`config.mk`:
```
export PLATFORM = ihp-sg13g2
export DESIGN_NAME = datetime_set_ctrl
export DESIGN_NICKNAME = d
export VERILOG_FILES = /design/src/rtl/datetime_pkg.sv /design/src/rtl/datetime_set_ctrl_btn_debounce.sv /design/src/rtl/datetime_set_ctrl.sv
export SDC_FILE = /design/constraint.sdc
export NUM_CORES = 1
export LEC_CHECK = 0
export BUFFER_PORTS_ARGS = -buffer_cell sg13g2_buf_2
export CAP_MARGIN = 30
export CORE_MARGIN = 20
export CORE_UTILIZATION = 50
export DETAILED_ROUTE_END_ITERATION = 16
export PLACE_DENSITY = 0.79
export SETUP_SLACK_MARGIN = 0.4
export SYNTH_ARGS = -nofsm -noshare
export SYNTH_HDL_FRONTEND = slang
export SYNTH_SLANG_ARGS = --single-unit
```
`constraint.sdc`:
```
create_clock -name clk -period 1.5 [get_ports clk]
set_input_delay 0.15 -clock clk [delete_from_list [all_inputs] [get_ports clk]]
set_output_delay 0.15 -clock clk [all_outputs]
set_load 0.01 [all_outputs]
```
`src/rtl/datetime_pkg.sv`:
```
// Shared field encoding, range limits and calendar helpers for the date/time setter.
package datetime_pkg;

  typedef enum logic [2:0] {
    F_NORMAL = 3'd0,
    F_SS     = 3'd1,
    F_MI     = 3'd2,
    F_HH     = 3'd3,
    F_DD     = 3'd4,
    F_MO     = 3'd5,
    F_YL     = 3'd6,
    F_YH     = 3'd7
  } field_e;

  localparam logic [6:0] SEC_MAX   = 7'd59;
  localparam logic [6:0] MIN_MAX   = 7'd59;
  localparam logic [6:0] HOUR_MAX  = 7'd23;
  localparam logic [6:0] DAY_MIN   = 7'd1;
  localparam logic [6:0] MONTH_MIN = 7'd1;
  localparam logic [6:0] MONTH_MAX = 7'd12;
  localparam logic [6:0] YEAR_MAX  = 7'd99;

  localparam logic [5:0] RST_SEC   = 6'd0;
  localparam logic [5:0] RST_MIN   = 6'd0;
  localparam logic [4:0] RST_HOUR  = 5'd0;
  localparam logic [4:0] RST_DAY   = 5'd1;
  localparam logic [3:0] RST_MONTH = 4'd1;

  // Century years are leap only when year_hi is a multiple of four.
  function automatic logic is_leap(input logic [6:0] year_hi, input logic [6:0] year_lo);
    if (year_lo != 7'd0) is_leap = (year_lo[1:0] == 2'd0);
    else                 is_leap = (year_hi[1:0] == 2'd0);
  endfunction

  function automatic logic [4:0] days_in_month(input logic [3:0] month,
                                               input logic [6:0] year_hi,
                                               input logic [6:0] year_lo);
    case (month)
      4'd4, 4'd6, 4'd9, 4'd11: days_in_month = 5'd30;
      4'd2:    days_in_month = is_leap(year_hi, year_lo) ? 5'd29 : 5'd28;
      default: days_in_month = 5'd31;
    endcase
  endfunction

  function automatic logic [6:0] step_wrap(input logic [6:0] val, input logic [6:0] lo,
                                           input logic [6:0] hi, input logic up);
    if (up) step_wrap = (val >= hi) ? lo : val + 7'd1;
    else    step_wrap = (val <= lo) ? hi : val - 7'd1;
  endfunction

endpackage

```
`src/rtl/datetime_set_ctrl_btn_debounce.sv`:
```
// Button conditioner: 2-FF synchronizer, stable-level debounce and a one-cycle press pulse.
// With DTSET_AUTOREPEAT_EN defined, a held button also emits periodic repeat steps.
module btn_debounce
  import datetime_pkg::*;
#(
  parameter int DEBOUNCE_CYCLES = 50000
`ifdef DTSET_AUTOREPEAT_EN
  , parameter bit REPEAT_EN     = 1'b0
  , parameter int REPEAT_DELAY  = 25000000
  , parameter int REPEAT_PERIOD = 5000000
`endif
) (
  input  logic clk,
  input  logic rst,
  input  logic btn_n,
  output logic step
);

  localparam int CW = $clog2(DEBOUNCE_CYCLES + 1);

  logic          sync1_q, sync1_d;
  logic          sync2_q, sync2_d;
  logic          level_q, level_d;
  logic          press_q, press_d;
  logic [CW-1:0] cnt_q, cnt_d;

  always_ff @(posedge clk or negedge rst) begin
    if (!rst) begin
      sync1_q <= 1'b1;
      sync2_q <= 1'b1;
      level_q <= 1'b1;
      press_q <= 1'b0;
      cnt_q   <= '0;
    end else begin
      sync1_q <= sync1_d;
      sync2_q <= sync2_d;
      level_q <= level_d;
      press_q <= press_d;
      cnt_q   <= cnt_d;
    end
  end

  // Counter runs only while the synced level disagrees with the accepted level.
  always_comb begin
    sync1_d = btn_n;
    sync2_d = sync1_q;
    level_d = level_q;
    cnt_d   = '0;
    if (sync2_q != level_q) begin
      if (cnt_q == CW'(DEBOUNCE_CYCLES - 1)) level_d = sync2_q;
      else                                   cnt_d   = cnt_q + CW'(1);
    end
    press_d = level_q & ~level_d;
  end

`ifdef DTSET_AUTOREPEAT_EN
  localparam int RMAX = (REPEAT_DELAY > REPEAT_PERIOD) ? REPEAT_DELAY : REPEAT_PERIOD;
  localparam int RW   = $clog2(RMAX + 1);

  logic [RW-1:0] rpt_cnt_q, rpt_cnt_d;
  logic          rpt_phase_q, rpt_phase_d;
  logic          rpt_q, rpt_d;

  always_ff @(posedge clk or negedge rst) begin
    if (!rst) begin
      rpt_cnt_q   <= '0;
      rpt_phase_q <= 1'b0;
      rpt_q       <= 1'b0;
    end else begin
      rpt_cnt_q   <= rpt_cnt_d;
      rpt_phase_q <= rpt_phase_d;
      rpt_q       <= rpt_d;
    end
  end

  // Phase 0 waits out the initial delay, phase 1 paces the following repeats.
  always_comb begin
    rpt_cnt_d   = '0;
    rpt_phase_d = 1'b0;
    rpt_d       = 1'b0;
    if (REPEAT_EN && !level_q && !press_q) begin
      rpt_phase_d = rpt_phase_q;
      if (rpt_cnt_q == (rpt_phase_q ? RW'(REPEAT_PERIOD - 1) : RW'(REPEAT_DELAY - 1))) begin
        rpt_d       = 1'b1;
        rpt_phase_d = 1'b1;
      end else begin
        rpt_cnt_d = rpt_cnt_q + RW'(1);
      end
    end
  end

  assign step = press_q | rpt_q;
`else
  assign step = press_q;
`endif

endmodule

```
`src/rtl/datetime_set_ctrl.sv`:
```
// Calendar/time register owner: ticks in NORMAL, edits the selected field from buttons otherwise.
// Optional auto-repeat of up/down steps is enabled with DTSET_AUTOREPEAT_EN.
module datetime_set_ctrl
  import datetime_pkg::*;
#(
  parameter int DEBOUNCE_CYCLES = 50000,
  parameter int RESET_YEAR_HI   = 20,
  parameter int RESET_YEAR_LO   = 0
`ifdef DTSET_AUTOREPEAT_EN
  , parameter int REPEAT_DELAY  = 25000000
  , parameter int REPEAT_PERIOD = 5000000
`endif
) (
  input  logic       clk,
  input  logic       rst,
  input  logic       tick_1hz,
  input  logic       mode_btn_n,
  input  logic       up_btn_n,
  input  logic       down_btn_n,
  output logic [2:0] field,
  output logic       editing,
  output logic [5:0] sec,
  output logic [5:0] min,
  output logic [4:0] hour,
  output logic [4:0] day,
  output logic [3:0] month,
  output logic [6:0] year_lo,
  output logic [6:0] year_hi
);

  logic mode_p, up_p, dn_p;

  btn_debounce #(
    .DEBOUNCE_CYCLES(DEBOUNCE_CYCLES)
`ifdef DTSET_AUTOREPEAT_EN
    , .REPEAT_EN(1'b0), .REPEAT_DELAY(REPEAT_DELAY), .REPEAT_PERIOD(REPEAT_PERIOD)
`endif
  ) u_mode (.clk(clk), .rst(rst), .btn_n(mode_btn_n), .step(mode_p));

  btn_debounce #(
    .DEBOUNCE_CYCLES(DEBOUNCE_CYCLES)
`ifdef DTSET_AUTOREPEAT_EN
    , .REPEAT_EN(1'b1), .REPEAT_DELAY(REPEAT_DELAY), .REPEAT_PERIOD(REPEAT_PERIOD)
`endif
  ) u_up (.clk(clk), .rst(rst), .btn_n(up_btn_n), .step(up_p));

  btn_debounce #(
    .DEBOUNCE_CYCLES(DEBOUNCE_CYCLES)
`ifdef DTSET_AUTOREPEAT_EN
    , .REPEAT_EN(1'b1), .REPEAT_DELAY(REPEAT_DELAY), .REPEAT_PERIOD(REPEAT_PERIOD)
`endif
  ) u_dn (.clk(clk), .rst(rst), .btn_n(down_btn_n), .step(dn_p));

  field_e     field_q, field_d;
  logic [5:0] sec_q, sec_d, min_q, min_d;
  logic [4:0] hour_q, hour_d, day_q, day_d;
  logic [3:0] month_q, month_d;
  logic [6:0] year_lo_q, year_lo_d, year_hi_q, year_hi_d;
  logic [4:0] dim_cur, dim_new;
  logic       step_up, step_dn;

  always_ff @(posedge clk or negedge rst) begin
    if (!rst) begin
      field_q   <= F_NORMAL;
      sec_q     <= RST_SEC;
      min_q     <= RST_MIN;
      hour_q    <= RST_HOUR;
      day_q     <= RST_DAY;
      month_q   <= RST_MONTH;
      year_lo_q <= 7'(RESET_YEAR_LO);
      year_hi_q <= 7'(RESET_YEAR_HI);
    end else begin
      field_q   <= field_d;
      sec_q     <= sec_d;
      min_q     <= min_d;
      hour_q    <= hour_d;
      day_q     <= day_d;
      month_q   <= month_d;
      year_lo_q <= year_lo_d;
      year_hi_q <= year_hi_d;
    end
  end

  assign dim_cur = days_in_month(month_q, year_hi_q, year_lo_q);

  // Mode wins over up/down; simultaneous up+down cancels; ticks only count in NORMAL.
  always_comb begin
    field_d   = field_q;
    sec_d     = sec_q;
    min_d     = min_q;
    hour_d    = hour_q;
    day_d     = day_q;
    month_d   = month_q;
    year_lo_d = year_lo_q;
    year_hi_d = year_hi_q;
    dim_new   = dim_cur;
    step_up   = up_p & ~dn_p;
    step_dn   = dn_p & ~up_p;

    if (mode_p) begin
      field_d = field_e'(field_q + 3'd1);
    end else if (field_q != F_NORMAL) begin
      if (step_up || step_dn) begin
        case (field_q)
          F_SS:    sec_d     = 6'(step_wrap(7'(sec_q), 7'd0, SEC_MAX, step_up));
          F_MI:    min_d     = 6'(step_wrap(7'(min_q), 7'd0, MIN_MAX, step_up));
          F_HH:    hour_d    = 5'(step_wrap(7'(hour_q), 7'd0, HOUR_MAX, step_up));
          F_DD:    day_d     = 5'(step_wrap(7'(day_q), DAY_MIN, 7'(dim_cur), step_up));
          F_MO:    month_d   = 4'(step_wrap(7'(month_q), MONTH_MIN, MONTH_MAX, step_up));
          F_YL:    year_lo_d = step_wrap(year_lo_q, 7'd0, YEAR_MAX, step_up);
          F_YH:    year_hi_d = step_wrap(year_hi_q, 7'd0, YEAR_MAX, step_up);
          default: ;
        endcase
        dim_new = days_in_month(month_d, year_hi_d, year_lo_d);
        if ((field_q inside {F_MO, F_YL, F_YH}) && (day_q > dim_new)) day_d = dim_new;
      end
    end else if (tick_1hz) begin
      if (sec_q == 6'd59) begin
        sec_d = 6'd0;
        if (min_q == 6'd59) begin
          min_d = 6'd0;
          if (hour_q == 5'd23) begin
            hour_d = 5'd0;
            if (day_q == dim_cur) begin
              day_d = 5'd1;
              if (month_q == 4'd12) begin
                month_d = 4'd1;
                if (year_lo_q == 7'd99) begin
                  year_lo_d = 7'd0;
                  year_hi_d = (year_hi_q == 7'd99) ? 7'd0 : year_hi_q + 7'd1;
                end else begin
                  year_lo_d = year_lo_q + 7'd1;
                end
              end else begin
                month_d = month_q + 4'd1;
              end
            end else begin
              day_d = day_q + 5'd1;
            end
          end else begin
            hour_d = hour_q + 5'd1;
          end
        end else begin
          min_d = min_q + 6'd1;
        end
      end else begin
        sec_d = sec_q + 6'd1;
      end
    end
  end

  assign field   = field_q;
  assign editing = (field_q != F_NORMAL);
  assign sec     = sec_q;
  assign min     = min_q;
  assign hour    = hour_q;
  assign day     = day_q;
  assign month   = month_q;
  assign year_lo = year_lo_q;
  assign year_hi = year_hi_q;

endmodule
```
After elaboration in Yosys (flattened, before gate mapping)
Index checks and enable logic that the tools add are counted.
{ "word_totals": {"input_bits": 6, "regBits": 103} }
{ "op_classes": {"addsub": 23, "magnitude_cmp": 15, "muxes": 113, "eq_ne": 36, "n_reduce_logical": 27, "bitwise_logic": 11} }
{ "ops": {"columns": ["cell", "count"], "rows": [
  ["$mux 7", 33],
  ["$mux 5", 25],
  ["$mux 6", 17],
  ["$mux 16", 6],
  ["$mux 4", 15],
  ["$add 16x1->16 const B", 3],
  ["$eq 16x16->1 const B", 3],
  ["$add 6x1->6 const B", 4],
  ["$add 5x1->5 const B", 4],
  ["$eq 4x4->1 const B", 5],
  ["$eq 4x3->1 const B", 4],
  ["$mux 1", 15],
  ["$add 7x1->7 const B", 2],
  ["$eq 7x7->1 const B", 2],
  ["$ge 7x7->1 const B", 2],
  ["$le 7x1->1 const B", 2],
  ["$reduce_and 7->1", 2],
  ["$reduce_bool 2->1", 7],
  ["$reduce_bool 7->1", 2],
  ["$sub 7x1->7 const B", 2],
  ["$eq 3x3->1 const B", 4],
  ["$eq 6x6->1 const B", 2],
  ["$ge 6x6->1 const B", 2],
  ["$le 6x1->1 const B", 2],
  ["33 further kinds", 60]
]} }

Logic depth before layout (Yosys ltp)
{ "logic_depth": {"depth_word": 23, "ltp_mapped": 13, "ltp_nobuf": 10} }

Modules after synthesis
Synthesis repeated with hierarchy kept, for this count alone.
{ "hier_totals": {"hier_cells": 918, "hier_area_um2": 12855.9} }
{ "modules_own_cells": {"columns": ["mod", "area_per_inst_um2", "seq_area_each_um2", "cells_each", "n_inst"], "rows": [
  ["datetime_set_ctrl", 7684.9, 2106.5, 636, 1],
  ["btn_debounce", 1723.7, 979.8, 94, 3]
]} }

Worst setup path after synthesis
OpenSTA, ideal clock, no wires.
{ "synth_timing": {"path_type": "reg-to-reg", "from": "register year_lo_q[1], in the netlist year_lo[1]", "to": "register day_q[0], in the netlist day[0]", "arrival_ps": 1592, "required_time_ps": 1378, "setup_slack_ps": -214, "setup_ps": 122, "period_less_slack_ps": 1714, "stages_incl_launch_ff": 12, "path_cell_list": "dfrbpq_1 buf_16 and4_1 buf_8 and3_2 a21o_1 a221oi_1 and4_1 a221oi_1 o21ai_1 o21ai_1 mux2_1"} }
{ "synth_between": {"elab_chain_len": 23} }
{ "synth_rtl": {"columns": ["item", "line", "source"], "rows": [
  ["from (decl)", "datetime_set_ctrl.sv:58", "logic [6:0] year_lo_q, year_lo_d, year_hi_q, year_hi_d;"],
  ["from (signal assigned)", "datetime_set_ctrl.sv:70", "year_lo_q <= 7'(RESET_YEAR_LO);"],
  ["from (signal assigned)", "datetime_set_ctrl.sv:79", "year_lo_q <= year_lo_d;"],
  ["branches (longest 23 deep; another with $sub 7x1->7)", null, null],
  ["to (signal assigned)", "datetime_set_ctrl.sv:77", "day_q <= day_d;"],
  ["to (decl)", "datetime_set_ctrl.sv:56", "logic [4:0] hour_q, hour_d, day_q, day_d;"]
]} }
Parallel ways; which one is timed is not known. The select of a mux whose other input is x is not followed.
A chain may end at the register's enable or synchronous reset.

Final worst setup path
{ "layout_timing": {"from": "register field_q[2], in the netlist field[2]", "to": "register day_q[1], in the netlist day[1]"} }
{ "layout_between": {"elab_chain_len": 21} }
{ "layout_rtl": {"columns": ["item", "line", "source"], "rows": [
  ["from (decl)", "datetime_set_ctrl.sv:54", "field_e field_q, field_d;"],
  ["from (signal assigned)", "datetime_set_ctrl.sv:73", "field_q <= field_d;"],
  ["branches (longest 21 deep; another with $mux 7)", null, null]
]} }
Parallel ways; which one is timed is not known. The select of a mux whose other input is x is not followed.

==> key figures <==
Clock tree
  • Maximum buffer depth of the clock tree: 2
  • Num CTS Buffers: 17
  • Deepest level of the CTS H-tree: 4
  • Root buffer selected by CTS: sg13g2_buf_8
  • Clock tree from TritonCTS: built
  • Clock latency at the later pin of the worst-skew pair: ~0.3 ns
  • Clock-pin slew reported for the worst setup and hold paths after clock tree synthesis: around 0.030 ns
  • Clock sink total: ~100

Run status
  • Violations in the final reports: fanout limit, setup timing
  • Result of the run: complete, but fails checks

Timing
  • Max-slew violation count: 0
  • Final worst path period need: about 1.7 ns
  • Transition time at the pin with the least slew margin: ~0.28 ns
  • Final clock period utilization by the worst path: 116.4%
  • Pins over their fanout limit: 1
  • Relative slew margins: between 80 and 90%
  • Hold Slack: roughly 0.094 ns
  • Max frequency: about 570 MHz
  • Setup repair after global routing missed its margin: true
  • Number of failing setup endpoints in the final timing report: 40
  • Final hold violation count: 0
  • Accumulated negative setup slack: -4.651 ns
  • Final worst clock skew: approximately 0.0068 ns
  • Worst setup slack after layout: -0.2463 ns

Yosys
  • Cell area after synthesis: about 13000 µm²
  • Avg Cell Area, Syn: roughly 14 µm²
  • Basic-gate share of the synthesized area counting and, or, nand and nor cells: between 20% and 30%
  • Multiplexer fraction of the synthesized cell area: under 10%
  • Number of synthesized register bits: 103
  • Primary flip-flop cell chosen by synthesis mapping: sg13g2_dfrbpq_1
  • Yosys warning count: 1
  • Xor-xnor portion of the synthesized cell area: roughly 6.6%
  • Library cells used by synthesis: 38
  • Main combinational cell family by area after synthesis: simple AND/OR/NAND/NOR gates
  • Sequential element share of the synthesized area: between 30% and 40%
  • Syn nets: 908
  • Compound-cell area share of the yosys netlist: between 10% and 20%
  • Synthesized instance count: 902

Global route
  • First-pass GRT wire length: 45.48 mm
  • Largest net degree at the start of global routing: 17
  • Total gr overflow: 0
  • GRT Overall Usage: a little under a tenth
  • Via count of the first global-routing pass: slightly above 7000
  • Initial antenna violation count: 0

Route
  • Detailed-route vias per instance: about 6.3
  • Final WL: roughly 31 mm
  • Vias: slightly above 8000
  • Remaining design rule violation count: 0
  • Count of routing violations after the opening detailed-route iteration: approximately 860
  • Total iterations of the first detailed-routing run: 5
  • Average routed wire per standard cell: ~24 µm
  • Antenna Nets Post-Route: 0

Finish
  • Area Growth Syn to Fin: 33.65%
  • Post-layout nets: about 1300
  • Most common cell after layout, fill and taps aside: sg13g2_buf_1
  • Fraction of layout instances using a drive strength above 1: approximately 23%
  • Commonest non-fill, non-tap cells in the layout: 294 x sg13g2_buf_1, 107 x sg13g2_buf_2, 99 x sg13g2_nor2_1
  • Antenna fix cells: 0

Hold path
  • Min-Delay Path Class: in -> async

Die
  • DIE WIDTH: about 200 µm
  • Tap cell instance count: 0
  • Core Box Area: about 25000 µm²
  • Die extent in y: ~200 µm
  • Number of placed I/O pins: 50
  • Number of rows created at floorplan: 41
  • Area of the die: 40440 µm²
  • Initial core utilization: a little over half

Pwr
  • Peak supply drop: roughly 17000 µV
  • Leakage power summed over all cells: 0.6115 µW
  • Power density of the placed cells: slightly above 400 nW/µm²

Job
  • Max-Cap Viols: 0

Setup path
  • Stage delay of the slowest cell on the critical path: ~0.21 ns
  • Arrival time at the worst endpoint: between 1.5 and 2 ns
  • Critical Setup Path Class: reg -> reg
  • R2R Setup Slk: -0.25 ns
  • Buffering stage count on the worst path with inverters included: 4
  • Sort of element at the start of the critical path: flip-flop
  • Worst-path cell chain: nand3b_1 -> buf_8 -> buf_1 -> nor2_1 -> a22oi_1 -> buf_1 -> o21ai_1 -> nor2b_2 -> buf_1 -> nand3_1 -> o21ai_1 -> nand2b_1 -> a21o_1
  • Worst Path Max Fanout: 8
  • Most common cell on crit path: sg13g2_buf_1
  • Cell family with the largest share of critical-path delay: simple AND/OR/NAND/NOR gates
  • Type of destination of the critical path: flip-flop
  • Worst endpoint required time: ~1.7 ns
  • Slowest CP cell: sg13g2_dfrbpq_2

Placement
  • Final Wtd Congestion: 0.4993
  • Number of port buffers: between 40 and 50
  • Post-Place Worst Slack: -0.2402 ns
  • Half-perimeter wire length after placement: around 20 mm
[cell usage after synthesis, drive strengths merged (11+ instances only)]
master / instances / area [µm²]
nor2: 127 / 929.0
dfrbpq: 103 / 5046
o21ai: 91 / 825.6
buf: 83 / 988.8
nand2: 80 / 584.2
a21oi: 50 / 469.9
inv: 45 / 244.9
nand3: 40 / 362.9
nor3: 36 / 355.6
xor2: 31 / 450.0
xnor2: 28 / 406.4
a21o: 25 / 317.5
a221oi: 24 / 348.4
a22oi: 16 / 173.6
nand4: 15 / 163.3
nor4: 15 / 185.1
and2: 14 / 127.0
nand2b: 14 / 127.0
nand3b: 11 / 139.7
or2: 11 / 99.79
[kinds of logic after synthesis]
| family | after synthesis |
|---|---|
| buffers and inverters | 128 |
| flip-flops | 103 |
| AO/OA/AOI/OAI | 206 |
| multiplexers | 11 |
| XOR/XNOR | 59 |
| AND/OR/NAND/NOR | 395 |
[what timing repair did]
| action | CTS | global route |
|---|---|---|
| setup buffers | 80 | 56 |
| endpoints found under the hold margin | 3 | 0 |
| resized for setup | 78 | 86 |
| setup endpoints to repair | 66 | 85 |
| pin swaps | 49 | 65 |
| gates cloned | 0 | 0 |
| hold buffers | 3 | 0 |
[path summary, 6_finish.rpt]
check / startpoint / end / cells after the start
worst max-delay path: field[2] / day[1] / 13
worst min-delay path: rst / sec[3] / 1
min in group clk: u_mode.sync1_q / u_mode.sync2_q / 0
max in group asynchronous: rst / sec[0] / 3
worst min register to register: u_mode.sync1_q / u_mode.sync2_q / 0
worst max register to register: field[2] / day[1] / 13
[worst reg2reg max path: stages (launching register included)]
cell and delay (ns):
sg13g2_dfrbpq_2 0.21, sg13g2_nand3b_1 0.14, sg13g2_buf_8 0.12, sg13g2_buf_1 0.08, sg13g2_nor2_1 0.06, sg13g2_a22oi_1 0.10
sg13g2_buf_1 0.11, sg13g2_o21ai_1 0.14, sg13g2_nor2b_2 0.15, sg13g2_buf_1 0.10, sg13g2_nand3_1 0.09, sg13g2_o21ai_1 0.12
sg13g2_nand2b_1 0.09, sg13g2_a21o_1 0.10
[where the power goes]
part	total (µW)	switching [µW]	internal, µW
clock	2510	853	1650
combinational	787	481	306
sequential	3890	46.4	3850
[registers in the layout, summed over array words and instances, names as in the netlist, 3 cells and up]
signal	flops
u_dn.cnt_q	16
u_mode.cnt_q	16
u_up.cnt_q	16
year_hi	7
year_lo	7
min	6
sec	6
day	5
hour	5
month	4
field	3
[per-layer routing]
| metal | global-route usage, % | wire [µm] | vias to the layer above |
|---|---|---|---|
| Metal4 | 0.09948 | 2930 | 11 |
| Metal5 | 0 | 43 | - |
| Metal1 | - | - | 3952 |
| Metal3 | 13.50 | 11870 | 473 |
| Metal2 | 25.72 | 16160 | 3646 |
[through the flow]
step,total power [µW],util (%),cells,cell area [µm²]
after global routing,7404,69.60,1289,17340
after floorplan,4449,-,902,13410
after CTS,7139,66.25,1233,16510
final,7186,69.60,1289,17340
after global placement,4589,58.81,1119,14650
after detailed placement,4614,58.81,1119,14650
[area by class of cell]
class | count | area (µm²)
inverter | 45 | 259.5
clock buffer | 22 | 785.6
multi-input combinational | 671 | 7083
sequential | 103 | 5100
timing repair buffer | 439 | 4066
fill | 1115 | 7577
clock inverter | 9 | 48.99
No activity file was read; power rests on OpenSTA's default activity.
